File: src/rtl/pipe_pkg.sv
// Shared pipeline types and constants for the stage buffers.
// Provides IF/ID payload geometry and the bubble (NOP) value.
package pipe_pkg;

  localparam int PC_W   = 32;
  localparam int INST_W = 32;
  localparam int IFID_W = PC_W + INST_W;

  localparam logic [INST_W-1:0] NOP_INST = 32'h0;

  localparam logic [IFID_W-1:0] IFID_BUBBLE =
    {{PC_W{1'b0}}, NOP_INST};

  typedef struct packed {
    logic [PC_W-1:0]   pc4;
    logic [INST_W-1:0] inst;
  } if_id_t;

endpackage

File: src/rtl/pipe_stage_buf_if.sv
// Handshake bundle between a stage buffer and its neighbours.
// master = surrounding pipeline/hazard logic, slave = the buffer.
interface pipe_stage_buf_if #(
  parameter int DATA_W = 64
);

  logic              in_valid;
  logic              in_ready;
  logic [DATA_W-1:0] in_data;
  logic              flush;
  logic              out_valid;
  logic              out_ready;
  logic [DATA_W-1:0] out_data;
  logic [1:0]        count;

  modport master (
    output in_valid, in_data, flush, out_ready,
    input  in_ready, out_valid, out_data, count
  );

  modport slave (
    input  in_valid, in_data, flush, out_ready,
    output in_ready, out_valid, out_data, count
  );

endinterface

File: src/rtl/pipe_slot.sv
// One payload register of a stage buffer: load, or clear to CLR_VAL.
// Ports: clock, resetn (sync, low), load_i, clear_i, d_i, q_o.
module pipe_slot #(
  parameter int                DATA_W  = 64,
  parameter logic [DATA_W-1:0] CLR_VAL = '0
) (
  input  logic              clock,
  input  logic              resetn,
  input  logic              load_i,
  input  logic              clear_i,
  input  logic [DATA_W-1:0] d_i,
  output logic [DATA_W-1:0] q_o
);

  logic [DATA_W-1:0] data_q;

  always_ff @(posedge clock) begin
    if (!resetn || clear_i) begin
      data_q <= CLR_VAL;
    end else if (load_i) begin
      data_q <= d_i;
    end
  end

  assign q_o = data_q;

endmodule

File: src/rtl/pipe_stage_buf.sv
// Pipeline stage register with valid/ready, optional skid, flush.
// Ports: clock, resetn (sync, low), bus (slave): in_*/out_*/flush/count.
module pipe_stage_buf
  import pipe_pkg::*;
#(
  parameter int                DATA_W    = IFID_W,
  parameter int                DEPTH     = 2,
  parameter logic [DATA_W-1:0] FLUSH_VAL = DATA_W'(IFID_BUBBLE)
) (
  input  logic             clock,
  input  logic             resetn,
  pipe_stage_buf_if.slave  bus
);

  logic [1:0]        count_q, count_d;
  logic              rdy_q, rdy_d;
  logic              in_ready;
  logic              out_valid;
  logic              push, pop;
  logic              main_ld, main_clr;
  logic              skid_ld, skid_clr;
  logic [DATA_W-1:0] main_d, main_q, skid_q;

  assign out_valid = (count_q != 2'd0);

  // DEPTH=1 passes out_ready straight through; DEPTH=2 cuts that path.
  assign in_ready = (DEPTH == 1)
                  ? (!out_valid | bus.out_ready)
                  : rdy_q;

  assign push = bus.in_valid & in_ready & !bus.flush;
  assign pop  = out_valid & bus.out_ready;

  always_comb begin
    count_d  = count_q;
    main_ld  = 1'b0;
    main_clr = 1'b0;
    skid_ld  = 1'b0;
    skid_clr = 1'b0;
    main_d   = bus.in_data;
    if (bus.flush) begin
      count_d  = 2'd0;
      main_clr = 1'b1;
      skid_clr = 1'b1;
    end else if (push && pop) begin
      // Only reachable with one entry held: replace it.
      main_ld = 1'b1;
    end else if (push) begin
      count_d = count_q + 2'd1;
      if (count_q == 2'd0) begin
        main_ld = 1'b1;
      end else begin
        skid_ld = 1'b1;
      end
    end else if (pop) begin
      count_d = count_q - 2'd1;
      if (count_q == 2'd2) begin
        main_ld  = 1'b1;
        main_d   = skid_q;
        skid_clr = 1'b1;
      end else begin
        main_clr = 1'b1;
      end
    end
    rdy_d = (count_d != 2'd2);
  end

  always_ff @(posedge clock) begin
    if (!resetn) begin
      count_q <= 2'd0;
      rdy_q   <= 1'b1;
    end else begin
      count_q <= count_d;
      rdy_q   <= rdy_d;
    end
  end

  pipe_slot #(
    .DATA_W  (DATA_W),
    .CLR_VAL (FLUSH_VAL)
  ) u_main (
    .clock   (clock),
    .resetn  (resetn),
    .load_i  (main_ld),
    .clear_i (main_clr),
    .d_i     (main_d),
    .q_o     (main_q)
  );

  if (DEPTH == 2) begin : g_skid
    pipe_slot #(
      .DATA_W  (DATA_W),
      .CLR_VAL (FLUSH_VAL)
    ) u_skid (
      .clock   (clock),
      .resetn  (resetn),
      .load_i  (skid_ld),
      .clear_i (skid_clr),
      .d_i     (bus.in_data),
      .q_o     (skid_q)
    );
  end else begin : g_noskid
    logic unused_skid;
    assign unused_skid = skid_ld ^ skid_clr;
    assign skid_q      = FLUSH_VAL;
  end

  assign bus.in_ready  = in_ready;
  assign bus.out_valid = out_valid;
  // Gate the payload so nothing stale is ever visible as a bubble.
  assign bus.out_data  = out_valid ? main_q : FLUSH_VAL;
  assign bus.count     = count_q;

endmodule
File: src/flat_wrapper.sv
// flat-port wrapper written by rule: the top's interface ports become plain ports
module pipe_stage_buf_flat import pipe_pkg::*;
#(
  parameter int                DATA_W    = IFID_W,
  parameter int                DEPTH     = 2,
  parameter logic [DATA_W-1:0] FLUSH_VAL = DATA_W'(IFID_BUBBLE)
)
  (clock, resetn, bus_in_valid, bus_in_data, bus_flush, bus_out_ready, bus_in_ready, bus_out_valid, bus_out_data, bus_count);
  pipe_stage_buf_if #(.DATA_W(DATA_W)) bus_i ();
  input  logic clock;
  input  logic resetn;
  input wire logic [$bits(bus_i.in_valid)-1:0] bus_in_valid;
  input wire logic [$bits(bus_i.in_data)-1:0] bus_in_data;
  input wire logic [$bits(bus_i.flush)-1:0] bus_flush;
  input wire logic [$bits(bus_i.out_ready)-1:0] bus_out_ready;
  output wire logic [$bits(bus_i.in_ready)-1:0] bus_in_ready;
  output wire logic [$bits(bus_i.out_valid)-1:0] bus_out_valid;
  output wire logic [$bits(bus_i.out_data)-1:0] bus_out_data;
  output wire logic [$bits(bus_i.count)-1:0] bus_count;
  assign bus_i.in_valid = bus_in_valid;
  assign bus_i.in_data = bus_in_data;
  assign bus_i.flush = bus_flush;
  assign bus_i.out_ready = bus_out_ready;
  assign bus_in_ready = bus_i.in_ready;
  assign bus_out_valid = bus_i.out_valid;
  assign bus_out_data = bus_i.out_data;
  assign bus_count = bus_i.count;
  pipe_stage_buf #(.DATA_W(DATA_W), .DEPTH(DEPTH), .FLUSH_VAL(FLUSH_VAL)) u_core (.clock(clock), .resetn(resetn), .bus(bus_i));
endmodule
File: config.mk
export PLATFORM = asap7
export DESIGN_NAME = pipe_stage_buf_flat
export DESIGN_NICKNAME = d
export VERILOG_FILES = /design/src/rtl/pipe_pkg.sv /design/src/rtl/pipe_stage_buf_if.sv /design/src/rtl/pipe_slot.sv /design/src/rtl/pipe_stage_buf.sv /design/src/flat_wrapper.sv
export SDC_FILE = /design/constraint.sdc
export NUM_CORES = 1
export LEC_CHECK = 0
export BUFFER_PORTS_ARGS = -buffer_cell BUFx2_ASAP7_75t_R
export CAP_MARGIN = 20
export CORE_ASPECT_RATIO = 2
export CORE_UTILIZATION = 50
export CORNER = BC
export CTS_CLUSTER_DIAMETER = 5
export DETAILED_ROUTE_END_ITERATION = 16
export PLACE_DENSITY = 0.74
export SETUP_SLACK_MARGIN = 5.0
export SLEW_MARGIN = 20
export SYNTH_ARGS = -nofsm -noshare
export SYNTH_HDL_FRONTEND = slang
export SYNTH_SLANG_ARGS = --single-unit
File: constraint.sdc
# times in ps, capacitances in fF
create_clock -name clock -period 430 [get_ports clock]
set_input_delay 43 -clock clock [delete_from_list [all_inputs] [get_ports clock]]
set_output_delay 43 -clock clock [all_outputs]
set_load 0.5 [all_outputs]
File: asap7_excerpts/config.mk
# From asap7/config.mk (excerpt)
# The design's config.mk overrides what is set with ?=.
export DONT_USE_CELLS          = *x1p*_ASAP7* *xp*_ASAP7*
export DONT_USE_CELLS          += SDF* ICG*
export IO_PLACER_H             ?= M4
export IO_PLACER_V             ?= M5
export MIN_ROUTING_LAYER       ?= M2
export MIN_CLK_ROUTING_LAYER   ?= M4
export MAX_ROUTING_LAYER       ?= M7
File: asap7_excerpts/tech.lef
# From asap7/lef/asap7_tech_1x_201209.lef (excerpt)
LAYER M1
  TYPE ROUTING ;
  DIRECTION VERTICAL ;
  PITCH 0.036 ;
  WIDTH 0.018 ;
END M1
LAYER M2
  TYPE ROUTING ;
  DIRECTION HORIZONTAL ;
  WIDTH 0.018 ;
  PITCH 0.045 0.036 ;
END M2
LAYER M3
  TYPE ROUTING ;
  DIRECTION VERTICAL ;
  PITCH 0.036 ;
  WIDTH 0.018 ;
END M3
LAYER M4
  TYPE ROUTING ;
  DIRECTION HORIZONTAL ;
  PITCH 0.048 ;
  WIDTH 0.024 ;
END M4
LAYER M5
  TYPE ROUTING ;
  DIRECTION VERTICAL ;
  PITCH 0.048 ;
  WIDTH 0.024 ;
END M5
LAYER M6
  TYPE ROUTING ;
  DIRECTION HORIZONTAL ;
  PITCH 0.064 ;
  WIDTH 0.032 ;
END M6
LAYER M7
  TYPE ROUTING ;
  DIRECTION VERTICAL ;
  PITCH 0.064 ;
  WIDTH 0.032 ;
  TYPE ROUTING ;
  DIRECTION VERTICAL ;
END M7
# From asap7/lef/asap7sc7p5t_28_R_1x_220121a.lef (excerpt)
SITE asap7sc7p5t
  CLASS CORE ;
  SIZE 0.054 BY 0.270 ;
END asap7sc7p5t
File: asap7_excerpts/setRC.tcl
# From asap7/setRC.tcl (excerpt)
# kohm/um and fF/um, for estimates until the routed wires are extracted.
set_layer_rc -layer M2 -resistance 4.62311E-02 -capacitance 1.84542E-01
set_layer_rc -layer M3 -resistance 3.63251E-02 -capacitance 1.53955E-01
set_layer_rc -layer M4 -resistance 2.03083E-02 -capacitance 1.89434E-01
set_layer_rc -layer M5 -resistance 1.93005E-02 -capacitance 1.71593E-01
set_layer_rc -layer M6 -resistance 1.18619E-02 -capacitance 1.76146E-01
set_layer_rc -layer M7 -resistance 1.25311E-02 -capacitance 1.47030E-01
set_wire_rc -signal -resistance 3.23151E-02 -capacitance 1.73323E-01
set_wire_rc -clock -resistance 5.13971E-02 -capacitance 1.44549E-01
File: asap7_excerpts/cells.lib
/* An excerpt, not the whole library; the values are those that the flow read. It holds, for a
   selection of cell families, the type with the most total area after synthesis of the first run.
   It also covers part of the worst setup path after layout of the first run. Some of that path's
   arcs have their delay table, with only the index points near the path's slews and loads. The
   other tables are samples, cut to their first index points. All files have the units and
   conditions of the first. Everything else is left out. */
/* asap7/lib/NLDM/asap7sc7p5t_AO_RVT_FF_nldm_211120.lib.gz */
library (asap7sc7p5t_AO_RVT_FF_nldm_211120) {
  delay_model : table_lookup;
  capacitive_load_unit (1,ff);
  leakage_power_unit : "1pW";
  time_unit : "1ps";
  voltage_unit : "1V";
  input_threshold_pct_fall : 50;
  input_threshold_pct_rise : 50;
  nom_temperature : 0;
  nom_voltage : 0.77;
  output_threshold_pct_fall : 50;
  output_threshold_pct_rise : 50;
  slew_lower_threshold_pct_fall : 10;
  slew_lower_threshold_pct_rise : 10;
  slew_upper_threshold_pct_fall : 90;
  slew_upper_threshold_pct_rise : 90;
  operating_conditions (PVT_0P77V_0C) {
    process : 1;
    temperature : 0;
    voltage : 0.77;
  }
  cell (AOI22x1_ASAP7_75t_R) {
    area : 0.1458;
    leakage_power () {
      value : 122.703;
    }
    pin (Y) {
      direction : output;
      function : "(!A1 * !B1) + (!A1 * !B2) + (!A2 * !B1) + (!A2 * !B2)";
      max_capacitance : 46.08;
    }
    pin (A1) {
      direction : input;
      capacitance : 1.19891;
    }
    pin (A2) {
      direction : input;
      capacitance : 1.33496;
    }
    pin (B1) {
      direction : input;
      capacitance : 1.10319;
    }
    pin (B2) {
      direction : input;
      capacitance : 1.24856;
    }
  }
}
/* asap7/lib/NLDM/asap7sc7p5t_INVBUF_RVT_FF_nldm_220122.lib.gz */
library (asap7sc7p5t_INVBUF_RVT_FF_nldm_211120) {
  lu_table_template (delay_template_7x7_x1) {
    variable_1 : input_net_transition;
    variable_2 : total_output_net_capacitance;
  }
  cell (BUFx6f_ASAP7_75t_R) {
    area : 0.1458;
    pin (Y) {
      direction : output;
      function : "A";
      max_capacitance : 184.32;
      timing () {
        related_pin : "A";
        timing_sense : positive_unate;
        timing_type : combinational;
        cell_rise (delay_template_7x7_x1) {
          index_1 ("10, 20");
          index_2 ("23.04, 46.08, 92.16");
          values ( \
            "22.7503, 33.1754, 54.0266", \
            "25.3504, 35.7968, 56.5456" \
          );
        }
      }
    }
    pin (A) {
      direction : input;
      capacitance : 1.33316;
    }
  }
}
/* asap7/lib/NLDM/asap7sc7p5t_OA_RVT_FF_nldm_211120.lib.gz */
library (asap7sc7p5t_OA_RVT_FF_nldm_211120) {
  power_lut_template (power_template_7x7_x1) {
    variable_1 : input_transition_time;
    variable_2 : total_output_net_capacitance;
  }
  cell (OA211x2_ASAP7_75t_R) {
    area : 0.11664;
    leakage_power () {
      value : 109.87;
    }
    pin (Y) {
      direction : output;
      function : "(A1 * B * C) + (A2 * B * C)";
      max_capacitance : 92.16;
      internal_power () {
        related_pin : "C";
        when : "(!A1 * A2 * B)";
        rise_power (power_template_7x7_x1) {
          index_1 ("5, 10, 20");
          index_2 ("1.44, 2.88");
          values ( \
            "0.241871, 0.248194", \
            "0.239628, 0.245737", \
            "0.236844, 0.242005" \
          );
        }
      }
    }
    pin (A1) {
      direction : input;
      capacitance : 0.541166;
    }
    pin (A2) {
      direction : input;
      capacitance : 0.570419;
    }
    pin (B) {
      direction : input;
      capacitance : 0.437017;
    }
    pin (C) {
      direction : input;
      capacitance : 0.447261;
    }
  }
}
/* asap7/lib/NLDM/asap7sc7p5t_SIMPLE_RVT_FF_nldm_211120.lib.gz */
library (asap7sc7p5t_SIMPLE_RVT_FF_nldm_250407) {
  lu_table_template (delay_template_7x7) {
    variable_1 : input_net_transition;
    variable_2 : total_output_net_capacitance;
  }
  cell (AND2x2_ASAP7_75t_R) {
    area : 0.08748;
    pin (Y) {
      direction : output;
      function : "(A * B)";
      max_capacitance : 92.16;
      timing () {
        related_pin : "B";
        timing_sense : positive_unate;
        timing_type : combinational;
        cell_rise (delay_template_7x7) {
          index_1 ("40, 80");
          index_2 ("1.44, 2.88");
          values ( \
            "22.2, 24.7497", \
            "26.787, 29.3834" \
          );
        }
      }
    }
    pin (A) {
      direction : input;
      capacitance : 0.565527;
    }
    pin (B) {
      direction : input;
      capacitance : 0.577011;
    }
  }
  cell (NAND2x1_ASAP7_75t_R) {
    area : 0.08748;
    cell_leakage_power : 73.0228;
    leakage_power () {
      value : 73.0228;
    }
    pin (Y) {
      direction : output;
      function : "(!A) + (!B)";
      max_capacitance : 46.08;
    }
    pin (A) {
      direction : input;
      capacitance : 1.07898;
    }
    pin (B) {
      direction : input;
      capacitance : 1.08055;
    }
  }
  cell (NOR2x1_ASAP7_75t_R) {
    area : 0.08748;
    cell_leakage_power : 45.8729;
    leakage_power () {
      value : 45.8729;
    }
    pin (Y) {
      direction : output;
      function : "(!A * !B)";
      max_capacitance : 46.08;
      timing () {
        related_pin : "B";
        timing_sense : negative_unate;
        timing_type : combinational;
        cell_fall (delay_template_7x7) {
          index_1 ("160, 320");
          index_2 ("0.72, 1.44");
          values ( \
            "18.2503, 24.149", \
            "23.5388, 31.4111" \
          );
        }
      }
    }
    pin (A) {
      direction : input;
      capacitance : 1.08944;
    }
    pin (B) {
      direction : input;
      capacitance : 1.10419;
    }
  }
}
/* asap7/lib/NLDM/asap7sc7p5t_SEQ_RVT_FF_nldm_220123.lib */
library (asap7sc7p5t_SEQ_RVT_FF_nldm_220123) {
  lu_table_template (delay_template_7x7) {
    variable_1 : input_net_transition;
    variable_2 : total_output_net_capacitance;
  }
  power_lut_template (passive_power_template_7x1) {
    variable_1 : input_transition_time;
  }
  cell (DFFHQNx1_ASAP7_75t_R) {
    area : 0.2916;
    leakage_power () {
      value : 150.698;
    }
    pin (QN) {
      direction : output;
      function : "IQN";
      max_capacitance : 46.08;
      timing () {
        related_pin : "CLK";
        timing_sense : non_unate;
        timing_type : rising_edge;
        cell_rise (delay_template_7x7) {
          index_1 ("10, 20");
          index_2 ("2.88, 5.76, 11.52");
          values ( \
            "44.0722, 53.2093, 69.1807", \
            "46.6707, 55.7888, 71.7458" \
          );
        }
      }
    }
    pin (CLK) {
      direction : input;
      capacitance : 0.52201;
      internal_power () {
        when : "(!D * !QN)";
        fall_power (passive_power_template_7x1) {
          index_1 ("5, 10");
          values ( \
            "0.729938, 0.724046" \
          );
        }
      }
    }
    pin (D) {
      direction : input;
      capacitance : 0.62135;
    }
    ff (IQN,IQNN) {
      clocked_on : "CLK";
      next_state : "!D";
    }
  }
}
# Yosys cells after proc, flatten, opt, wreduce, memory -nomap -nowiden
# Cells that the tools add are included.
[totals]
wordCells = 46
output_inout_bits = 68
input_bits = 69
ff_bits = 131
[op_classes]
n_bitwise = 3
eq_ne = 2
mux = 28
addsub = 2
n_reduce_logical = 7
[ops]
columns = ["op", "n"]
rows = [
  ["64-bit two-way mux", 6],
  ["1-bit two-way mux", 18],
  ["2-bit two-way mux", 4],
  ["1-bit AND", 3],
  ["2-bit by 1-bit adder with 2-bit output (second input constant)", 1],
  ["2-bit == test (second input constant)", 1],
  ["1-bit logical NOT", 2],
  ["2-bit logical NOT", 1],
  ["1-bit logical OR", 2],
  ["2-bit inequality test (second input constant)", 1],
  ["2-bit nonzero test", 1],
  ["2-bit by 1-bit subtractor with 2-bit output (second input constant)", 1],
  ["1-bit logical AND", 1],
]

# Longest topological paths before layout
# Gate-level depths: netlist of the first run.
[logic_depth]
word_depth = 7
mapped_depth = 8
ltp_nobuf = 5

# By module
# A second synthesis of the first run with hierarchy kept.
[unflattened]
hier_cells = 957
hier_area_um2 = 112.543
[by_module_without_submodules]
columns = ["mod", "area_per_inst_um2", "seq_area_each_um2", "cells_each", "instances"]
rows = [
  ["pipe_slot", 43.215, 18.662, 348, 2],
  ["pipe_stage_buf", 26.113, 0.875, 261, 1],
]

# Least setup slack after synthesis of the first run
# No wires, ideal clock.
[synth_path]
kind = "register -> register"
start = "register u_core.count_q[0] (netlist: u_core.bus.count[0])"
end = "register u_core.u_main.data_q[53] (netlist: u_core.u_main.q_o[53])"
arrival_time_ps = 180.7
path_buffers = 2
setup_slack_ps = 234.1
setup_ps = 15.2
stages_incl_launch_ff = 8
required_ps = 414.8
synth_period_minus_slack_ps = 195.9
path_cell_list = "DFFHQNx1 INVx5 OR3x2 OA22x2 BUFx6f BUFx6f NAND2x1 OA211x2"
[synth_via]
elab_chain_cells = 7
elab_cells_between_ends = 22
classes_between = "eq/ne: 1; mux: 16; bitwise: 1; reduce/logical: 4"
[synth_lines]
columns = ["item", "line_no", "source"]
rows = [
  ["start, declared", "pipe_stage_buf.sv:15", "logic [1:0] count_q, count_d;"],
  ["start signal, assigned", "pipe_stage_buf.sv:73", "count_q <= count_d;"],
  ["2-bit == test or 2-bit nonzero test (tied branches)", "pipe_stage_buf.sv:57, pipe_stage_buf.sv:24", ""],
  ["1-bit two-way mux or 1-bit AND (tied branches)", "pipe_stage_buf.sv:57, pipe_stage_buf.sv:32", ""],
  ["1-bit two-way mux", "pipe_stage_buf.sv:55", "end else if (pop) begin"],
  ["1-bit two-way mux", "pipe_stage_buf.sv:48", "end else if (push) begin"],
  ["1-bit two-way mux", "pipe_stage_buf.sv:45", "end else if (push && pop) begin"],
  ["1-bit two-way mux", "pipe_stage_buf.sv:41", "if (bus.flush) begin"],
  ["1-bit logical OR", "pipe_slot.sv:18", "if (!resetn || clear_i) begin"],
  ["end signal, assigned", "pipe_slot.sv:21", "data_q <= d_i;"],
  ["end, declared", "pipe_slot.sv:15", "logic [DATA_W-1:0] data_q;"],
]
# Parallel ways exist; a longest one is shown, timed or not.
# A chain may end at the register's enable or synchronous reset.

# Worst setup path after layout of the first run
[layout_path]
start = "register u_core.count_q[0] (netlist: u_core.bus.count[0])"
end = "output port bus_out_data[22]"
[layout_via]
elab_chain_cells = 2
[layout_lines]
columns = ["item", "line_no", "source"]
rows = [
  ["2-bit nonzero test", "pipe_stage_buf.sv:24", "assign out_valid = (count_q != 2'd0);"],
  ["64-bit two-way mux", "pipe_stage_buf.sv:111", "assign bus.out_data = out_valid ? main_q : FLUSH_VAL;"],
  ["end, declared", "flat_wrapper.sv:18", "output wire logic [$bits(bus_i.out_data)-1:0] bus_out_data;"],
]
# Every way passes these cells.

# Use of the excerpt's cells after synthesis of the first run
[synth_cell_usage]
columns = ["cell", "n", "total_area_um2"]
rows = [
  ["DFFHQNx1", 131, 38.200],
  ["OA211x2", 127, 14.813],
  ["NAND2x1", 130, 11.372],
  ["AOI22x1", 63, 9.185],
  ["NOR2x1", 65, 5.686],
  ["BUFx6f", 8, 1.166],
  ["AND2x2", 6, 0.525],
  ["types not in the excerpt (18)", 147, 9.885],
  ["all cells", 677, 90.833],
]

# Worst setup path after layout of the first run, arc by arc
# Extracted parasitics: loads include the wires, and delays are computed at the effective capacitance, not at the whole load.
[layout_launch]
kind = "register -> output"
launch_clk_at_ps = 61.7
[layout_path_arcs]
columns = ["cell", "arc", "edges", "wire_delay_in_ps", "in_slew_ps", "fanout", "load_fF", "cell_delay_ps"]
rows = [
  ["DFFHQNx1", "CLK->QN", "rise->rise", 0.0, 10.3, 7, 8.30, 59.9],
  ["AND2x2", "B->Y", "rise->rise", 0.4, 58.4, 2, 2.81, 26.7],
  ["BUFx6f", "A->Y", "rise->rise", 0.2, 13.6, 65, 81.51, 28.0],
  ["NOR2x1", "B->Y", "rise->fall", 48.1, 169.3, 1, 1.40, 24.2],
  ["BUFx2", "A->Y", "fall->fall", 0.2, 32.5, 1, 0.61, 19.8],
]
[layout_capture]
arrival_time_ps = 269.1
required_ps = 387.0
setup_slack_ps = 117.9

==> reports/summary.txt, run 1 <==
Crit-path max FO -> 65
Leakage power -> 66.8 nW
Core area -> 180 sq um
Clock share of power -> 46.7%
Crit end category -> output pin
CP delay by family, top -> flip-flops
Max-Cap Viols -> 0
Cell area after synthesis -> 90.8 sq um
Sequential area share after synthesis -> 42.1%
Max Freq -> 3.20 GHz
Top cell type's share of synthesized area -> 42.1%
Clk Latency, worst-skew pair -> 63 ps
CP max stage delay -> 60 ps
Die H -> 21.1 um
Congestion Overflow GR -> 0
Pint -> 0.000856 W
Final critical-path required period -> 312 ps
Most frequent cells in the layout -> 154 x BUFx2, 131 x DFFHQNx1, 129 x NAND2x1, 127 x OA211x2, 70 x INVx1
DR vias/cell -> 6.84
Crit path buf inv count -> 2
Final worst-path cycle share -> 72.6%
Top cells by area, synth -> DFFHQNx1 42%, OA211x2 16%, NAND2x1 13%, AOI22x1 10%, NOR2x1 6.3%
Critical path data required time -> 387 ps
Flops & latches, synth -> 131
Synth unique cells -> 25
Switching Share -> 22.3%
GPL Wtd Cong -> 0.535
Yosys warning count -> 1
First-pass GRT wire length -> 3.04 mm
Drt first pass iters -> 4
Crit path cell chain -> AND2x2 > BUFx6f > NOR2x1 > BUFx2
Dominant cell type by area after synthesis -> DFFHQNx1
Fin. Hold Viols -> 0
Mean Syn Cell Area -> 0.134 sq um
Clock-pin slew on the worst setup and hold paths -> 12 ps
Syn_nets -> 746
# IOs -> 137
Postcts setup bufs -> 0
H-tree depth -> 4
NumNets Final -> 863
Die span in x -> 11.5 um
Outcome -> completed
Area occupied by registers -> 38.2 sq um
Util after Layout -> 59.6%
Final wirelength -> 1.89 mm
Clock Path Buffers -> 2
Vias in the first global route -> 6,337
CTS buffer count -> 17
Global Route Usage Sum -> 9.61%
Initial DRC Count -> 157
FP Rows -> 70
I/O Buffers -> 136
Via count -> 6,472
Critical Path Slowest Stage Cell -> DFFHQNx1
Commonest non-fill, non-tap cell in the layout -> BUFx2
Arrival @ worst endpoint -> 269 ps
Clock skew -> 5.35 ps
TritonCTS clock tree -> built
Mapped Cells -> 677
Post-route ant nets -> 0
Largest net degree at the start of global routing -> 81
Least-Margin Pin Slew -> 174 ps
Psw -> 0.000246 W
Layout fillers -> 935
Syn-to-layout area delta -> 17.8%
Final setup vio count -> 0
Share of cells above drive strength 1 -> 41.9%
Worst rel slew slack -> 45.5%
Number of diodes -> 0
Die ar. -> 243 sq um
Initial Utilization -> 50.6%
Setup TNS -> 0 ps
Min-delay worst type -> in2reg
Power Density -> 10,300 nW/um^2
Setup CP Type -> reg2out
Root Buffer -> BUFx4
Routed len/inst -> 1.99 um
Slew Viols, Final -> 0
Startpoint Class -> register
Area of the multi-input gates -> 44.1 sq um
DP HPWL -> 1.26 mm
Number of remaining DRC errors -> 0
Comb pwr share -> 9.5%
RSZ-0062 raised after global routing -> no
Reg power frac -> 43.8%
VDD IR max -> 0.00357 V
Clock sinks -> 131
==> timing repair <==
item                      in CTS  in global routing
hold buffers                   1                 13
hold endpoints to repair       1                 13
gates resized for setup        0                  0
==> stage by stage <==
step           power, W  instance area [sq um]  worst slack [ps]  hold WS, ps  cells
2_1_floorplan  0.000574                   90.8               234         43.0    677
3_3_place_gp   0.000595                    101               157         56.0    901
5_1_grt         0.00113                    107               102        0.133    946
3_5_place_dp   0.000597                    101               153         56.5    901
6_report        0.00110                    107               118         2.44    946
4_1_cts         0.00110                    106               138        0.487    933
==> cell type report <==
class,instances,share of cell area [%]
Clock buffer,31,5.05
Sequential cell,131,35.7
Inverter,72,3.01
Tap cell,140,3.81
Timing Repair Buffer,159,11.2
Multi-Input combinational cell,413,41.2
==> Yosys cell counts <==
library cell and n:
AOI211x1 1, BUFx4f 1, OA22x2 1, NOR2x1 65, DFFHQNx1 131, OA21x2 5
AND3x1 3, OR5x1 3, BUFx6f 8, AND2x2 6, NAND2x1 130, AOI22x1 63
BUFx2 32, AO21x1 2, AND4x1 1, INVx2 1, OAI21x1 1, INVx1 70
XNOR2x2 1, INVx5 1, OA211x2 127, OR3x2 2, OR4x2 1, BUFx3 20
NOR2x2 1
==> final timing paths <==
kind / endpoint / cells after the start / slack [ps] / start
worst min register to register: u_core.u_main.q_o[21] / 2 / 56 / u_core.g_skid.u_skid.q_o[21]
worst max-delay path: bus_out_data[22] / 4 / 118 / u_core.bus.count[0]
worst max register to register: u_core.u_main.q_o[13] / 6 / 156 / u_core.bus.count[0]
worst min-delay path: u_core.g_skid.u_skid.q_o[25] / 2 / 2 / bus_in_data[25]
==> power by group through the flow <==
stage	Combinational (W)	Clock, W	Sequential (W)
after floorplan	0.0000786	0	0.000495
after global placement	0.0000989	0	0.000496
after detailed placement	0.000100	0	0.000496
after CTS	0.000101	0.000519	0.000483
after global routing	0.000109	0.000534	0.000483
final	0.000104	0.000515	0.000483
==> kinds of logic (layout without fill, tap and decap cells) <==
family                 Yosys count  after routing  share of synthesized area [%]
AND/OR/NAND/NOR                212            212                           20.7
AO/OA/AOI/OAI                  200            200                           27.7
buffers and inverters          133            262                           9.45
flip-flops                     131            131                           42.1
XOR/XNOR                         1              1                          0.177
==> sequential cells by signal, summed over array words and instances, names as in the netlist <==
name	flops
u_core.bus.in_ready	1
u_core.bus.count	2
u_core.g_skid.u_skid.q_o	64
u_core.u_main.q_o	64
==> per-layer routing <==
layer	vias up	part of all wire (%)	track usage [%]	routed length, um
M1	2552	-	-	-
M2	3477	35	19.4	665
M3	353	52	20.4	984
M4	90	7.1	2.78	134
M5	0	5.5	4.12	103
M6	0	0	0	0
M7	-	0	0	0
Power figures use the tool's default switching activity.
==> inputs of run 2 (changes only) <==
==> constraint.sdc (replaced) <==
# times in ps, capacitances in fF
create_clock -name clock -period 320 [get_ports clock]
set_input_delay 32 -clock clock [delete_from_list [all_inputs] [get_ports clock]]
set_output_delay 32 -clock clock [all_outputs]
set_load 0.5 [all_outputs]
==> run 2 against run 1 <==
Sequential power rose by 34%. Routed wire length rose by 3.0%. Via count rose by 4.9%. Largest power group unchanged. Combinational power rose by 52%. Critical path depth did not move.
==> reports/summary.txt, run 2 (same netlist as run 1, synthesis figures left out) <==
Clk Latency, worst-skew pair -> 62 ps (about the same)
Least-Margin Pin Slew -> 159 ps (-15.3 ps)
Commonest non-fill, non-tap cell in the layout -> BUFx2
Startpoint Class -> register
Die span in x -> 11.5 um (unchanged)
Slew Viols, Final -> 0 (unchanged)
Clock-pin slew on the worst setup and hold paths -> 13 ps (about the same)
RSZ-0062 raised after global routing -> no
Placed Instances -> 903 (+0.22%)
Critical Path Slowest Stage Cell -> DFFHQNx1
Drt first pass iters -> 4 (unchanged)
Min-delay worst type -> in2reg
Vias in the first global route -> 6,690 (+5.6%)
Resize count post-CTS -> 0 (unchanged)
Worst rel slew slack -> 50.3% (+4.8 points)
Setup CP Type -> reg2out
TritonCTS clock tree -> built
Fin. Hold Viols -> 0 (unchanged)
FP Rows -> 70 (unchanged)
Setup TNS -> 0 ps (unchanged)
# IOs -> 137 (unchanged)
DR vias/cell -> 6.74 (-1.5%)
Crit path cell chain -> AND2x2 > BUFx6f > NOR2x1 > BUFx2
First-pass GRT wire length -> 3.15 mm (+3.5%)
Congestion Overflow GR -> 0 (unchanged)
Non-filler cells, final -> 1,008 (+6.6%)
CP delay by family, top -> flip-flops
Die H -> 21.1 um (unchanged)
Final setup vio count -> 0 (unchanged)
Power Density -> 13,300 nW/um^2 (+29%)
CTS buffer count -> 17 (unchanged)
Critical path data required time -> 288 ps (-99 ps)
Initial DRC Count -> 171 (+8.9%)
Crit end category -> output pin
Root Buffer -> BUFx4
CP max stage delay -> 61 ps (about the same)
Final wirelength -> 1.94 mm (+3.0%)
Final critical-path required period -> 289 ps
Post-route ant nets -> 0 (unchanged)
Global Route Usage Sum -> 9.94% (+0.33 points)
Share of cells above drive strength 1 -> 46.1% (+4.1 points)
Worst reg2reg setup slack -> 62 ps (-94 ps)
Most frequent cells in the layout -> 210 x BUFx2, 131 x DFFHQNx1, 129 x NAND2x1, 127 x OA211x2, 70 x INVx1
Outcome -> completed
Max Freq -> 3.46 GHz
Die ar. -> 243 sq um (unchanged)
Clock Path Buffers -> 2 (unchanged)
Syn-to-layout area delta -> 23.0%
Number of diodes -> 0 (unchanged)
Via count -> 6,790 (+4.9%)
Final worst slack -> 31.0 ps (-86.9 ps)
Number of remaining DRC errors -> 0 (unchanged)
GPL Wtd Cong -> 0.542 (+1.3%)
Clock skew -> 4.78 ps (-0.567 ps)
Core area -> 180 sq um (unchanged)
Crit-path max FO -> 65 (unchanged)
Clock sinks -> 131 (unchanged)
Crit path buf inv count -> 2 (unchanged)
Leakage power -> 70.1 nW (+5.0%)
Largest net degree at the start of global routing -> 67 (-17%)
I/O Buffers -> 136 (unchanged)
Routed len/inst -> 1.93 um (-3.3%)
Max-Cap Viols -> 0 (unchanged)
NumNets Final -> 924 (+7.1%)
VDD IR max -> 0.00468 V (+31%)
Arrival @ worst endpoint -> 257 ps (-12 ps)
Initial Utilization -> 50.6% (unchanged)
DP HPWL -> 1.27 mm (+0.90%)
DP Worst Slack -> 77.3 ps (-75.3 ps)
H-tree depth -> 4 (unchanged)
Final worst-path cycle share -> 90.3%
## run 2: final timing paths
check                               startpoint                          end  cells past startpoint
setup / recovery           u_core.bus.count[0]             bus_out_data[24]                      4
hold / removal                  bus_in_data[6]  u_core.g_skid.u_skid.q_o[6]                      3
setup reg to reg           u_core.bus.count[0]        u_core.u_main.q_o[17]                      6
hold reg to reg   u_core.g_skid.u_skid.q_o[37]        u_core.u_main.q_o[37]                      2
## run 2: tightest hold or removal path: stages
cell and delay, ps:
BUFx2 11, BUFx2 13, OA211x2 21
## run 2: what timing repair did
item | in CTS | in global routing
setup endpoints to repair | 0 | 0
hold buffers | 68 | 5
setup buffers | 0 | 0
endpoints found under the hold margin | 66 | 5
## run 2: metrics by stage
step	hold slack [ps]	utilization [%]	area (sq um)	total power [W]
after floorplan	32.0	-	90.8	0.000771
after global placement	46.5	56.3	101	0.000801
after detailed placement	46.7	56.3	101	0.000803
after CTS	0.101	62.0	111	0.00148
after global routing	0.184	62.2	112	0.00151
final	2.41	62.2	112	0.00148
## run 2: final cells by class
type | instances | area [sq um]
clock buffers | 23 | 4.46
inverters | 72 | 3.22
well taps | 140 | 4.08
fillers | 927 | 67.9
clock inverters | 9 | 0.802
flip-flops and latches | 131 | 38.2
repair buffers | 220 | 16.8
multi-input cells | 413 | 44.1
## run 2: power breakdown
| part | total, W | internal, W | switching (W) | leakage, nW |
|---|---|---|---|---|
| logic | 0.000158 | 0.0000752 | 0.0000829 | 43.8 |
| registers | 0.000648 | 0.000636 | 0.0000119 | 21.5 |
| clock network | 0.000676 | 0.000402 | 0.000275 | 4.80 |
## run 2: routing by layer
| layer | vias to the layer above | track usage, % | wire, um |
|---|---|---|---|
| M4 | 100 | 2.65 | 128 |
| M5 | 2 | 4.03 | 100 |
| M3 | 373 | 22.0 | 1050 |
| M2 | 3640 | 19.4 | 666 |
| M6 | 0 | 0 | 0 |
| M7 | - | 0 | 0 |
| M1 | 2675 | - | - |
==> inputs of run 3 (changes only) <==
--- a/config.mk
+++ b/config.mk
@@ -5,7 +5,7 @@
 export SDC_FILE = /design/constraint.sdc
 export NUM_CORES = 1
 export LEC_CHECK = 0
-export BUFFER_PORTS_ARGS = -buffer_cell BUFx2_ASAP7_75t_R
+export BUFFER_PORTS_ARGS = -buffer_cell BUFx3_ASAP7_75t_R
 export CAP_MARGIN = 20
 export CORE_ASPECT_RATIO = 2
 export CORE_UTILIZATION = 50
==> run 3 against run 2 <==
Sequential share of layout area shrank 1.3 points. Fmax up 5.1%. Worst hold slack hardly changed. Sequential power about the same. Combinational power is 6% higher. Global-route usage fell by 0.093 points. Flip-flop and latch count unchanged. First-iteration DRC count decreased by 7.6%. Via count decreased by 0.60%. Die area unchanged. Critical path depth unchanged. Critical endpoint is now bus_out_data[27].
==> reports/summary.txt, run 3 (same netlist as run 1, synthesis figures left out) <==
Most frequent cells in the layout -> 138 x BUFx3, 131 x DFFHQNx1, 129 x NAND2x1, 127 x OA211x2, 85 x BUFx2
Critical Path Slowest Stage Cell -> DFFHQNx1
Crit path buf inv count -> 2 (unchanged)
Crit-path max FO -> 65 (unchanged)
Clock skew -> 3.88 ps (-0.899 ps)
Max-Cap Viols -> 0 (unchanged)
Final worst-path cycle share -> 85.9% (-4.4 points)
WL M2 -> 639 um (-4.1%)
NumNets Final -> 938 (+1.5%)
DP Worst Slack -> 79.9 ps (+2.62 ps)
Psw -> 0.000364 W (-1.4%)
Die H -> 21.1 um (unchanged)
Die span in x -> 11.5 um (unchanged)
Post-route ant nets -> 0 (unchanged)
Startpoint Class -> register
Endpoint, Worst Hold -> u_core.g_skid.u_skid.q_o[10]
FP Rows -> 70 (unchanged)
Resize count post-CTS -> 0 (unchanged)
Arrival @ worst endpoint -> 243 ps (-14 ps)
Worst reg2reg setup slack -> 81 ps (+19 ps)
Crit path cell chain -> AND2x2 > BUFx6f > NOR2x1 > BUFx3
Clock sinks -> 131 (unchanged)
Min-delay worst type -> in2reg
VDD IR max -> 0.00609 V (+30%)
Crit end category -> output pin
Via count -> 6,749 (-0.60%)
DP HPWL -> 1.27 mm (-0.34%)
Routed len/inst -> 1.89 um (-2.0%)
Outcome -> completed
# IOs -> 137 (unchanged)
GPL Wtd Cong -> 0.535 (-1.4%)
Non-filler cells, final -> 1,022 (+1.4%)
Largest net degree at the start of global routing -> 67 (unchanged)
Number of remaining DRC errors -> 0 (unchanged)
Clock Path Buffers -> 2 (unchanged)
Clock-pin slew on the worst setup and hold paths -> 12 ps (about the same)
Pint -> 0.00128 W (+15%)
Placed Instances -> 905 (+0.22%)
Initial DRC Count -> 158 (-7.6%)
Initial Utilization -> 50.6% (unchanged)
Drt first pass iters -> 4 (unchanged)
Critical path data required time -> 288 ps (about the same)
Final setup vio count -> 0 (unchanged)
Hold buffers post-CTS -> 68 (unchanged)
CTS buffer count -> 17 (unchanged)
I/O Buffers -> 136 (unchanged)
Die ar. -> 243 sq um (unchanged)
CP delay by family, top -> flip-flops
Util after Layout -> 64.7% (+2.5 points)
Global Route Usage Sum -> 9.84% (-0.093 points)
CP max stage delay -> 60 ps (about the same)
Hold path start -> bus_in_data[10]
Final wirelength -> 1.93 mm (-0.62%)
Postcts setup bufs -> 0 (unchanged)
Area of the multi-input gates -> 44.1 sq um (unchanged)
Final worst slack -> 45.1 ps (+14.1 ps)
TritonCTS clock tree -> built
Reg power frac -> 39.4% (-4.3 points)
Non-Filler Cell Area, Final -> 116 sq um (+4.0%)
Syn-to-layout area delta -> 27.9%
Leakage power -> 76.4 nW (+8.9%)
WL M3 -> 1.07 mm (+1.5%)
Core area -> 180 sq um (unchanged)
Vias in the first global route -> 6,611 (-1.2%)
Switching Share -> 22.1% (-2.8 points)
Reg2reg end -> u_core.u_main.q_o[28]
Crit Reg-Reg Startpoint -> u_core.bus.count[0]
Clk Latency, worst-skew pair -> 62 ps (about the same)
Clock share of power -> 50.4% (+4.8 points)
DR vias/cell -> 6.60 (-2.0%)
Root Buffer -> BUFx4
Worst hold path depth -> 3 (unchanged)
Comb pwr share -> 10.2% (-0.5 points)
Slew Viols, Final -> 0 (unchanged)
Least-Margin Pin Slew -> 152 ps (-7.24 ps)
WP depth -> 4 (unchanged)
Setup TNS -> 0 ps (unchanged)
First-pass GRT wire length -> 3.10 mm (-1.3%)
Power Density -> 14,200 nW/um^2 (+6.8%)
M4 wire len -> 136 um (+6.3%)
Max Used Layer -> M5
Max Freq -> 3.64 GHz (+5.1%)
RSZ-0062 raised after global routing -> no
Reg2Reg Depth -> 6 (unchanged)
Number of diodes -> 0 (unchanged)
Area occupied by registers -> 38.2 sq um (unchanged)
Setup CP Type -> reg2out
Final critical-path required period -> 275 ps (-14.1 ps)
Share of cells above drive strength 1 -> 46.9% (+0.86 points)
Commonest non-fill, non-tap cell in the layout -> BUFx3
Worst rel slew slack -> 52.5% (+2.3 points)
H-tree depth -> 4 (unchanged)
Fin. Hold Viols -> 0 (unchanged)
Congestion Overflow GR -> 0 (unchanged)
Dpl cell area -> 103 sq um (+2.1%)
Layout fillers -> 916 (-1.2%)
-- run 3: power groups by stage --
stage	Sequential, W	Combinational [W]	Clock, W
6_report	0.000648	0.000168	0.000830
2_1_floorplan	0.000666	0.000106	0
5_1_grt	0.000648	0.000176	0.000856
3_3_place_gp	0.000667	0.000142	0
4_1_cts	0.000648	0.000163	0.000835
3_5_place_dp	0.000667	0.000144	0
-- run 3: how the worst max path moves through the flow --
stage / from / to / slack (ps)
global placement: u_core.bus.count[0] / u_core.g_skid.u_skid.q_o[27] / 84
global route: u_core.bus.count[0] / bus_out_data[25] / 35
CTS: u_core.bus.count[0] / bus_out_data[25] / 47
finish: u_core.bus.count[0] / bus_out_data[27] / 45
floorplan: u_core.bus.count[0] / u_core.u_main.q_o[53] / 124
detailed placement: u_core.bus.count[0] / u_core.g_skid.u_skid.q_o[26] / 80
-- run 3: tightest hold or removal path, cell delays in order --
cell,delay [ps]
BUFx2,11
BUFx3,12
OA211x2,21
-- run 3: stage by stage --
step	power (W)	hold WS [ps]
after detailed placement	0.000811	45.1
after global routing	0.00168	0.00416
final	0.00165	2.41
after floorplan	0.000771	32.0
after CTS	0.00165	0.0144
after global placement	0.000808	44.9
-- run 3: cell type report --
class	instances	share of cell area, %
Multi-Input combinational cell	413	38.0
Sequential cell	131	32.9
Timing Repair Buffer	234	17.1
Clock buffer	27	5.34
Tap cell	140	3.51
Inverter	72	2.77
Clock inverter	5	0.389
-- run 3: routing by layer --
metal	vias up	global-route usage [%]
M1	2703	-
M2	3606	18.8
M3	343	22.4
M4	97	2.53
M5	0	3.81
M6	0	0
M7	-	0
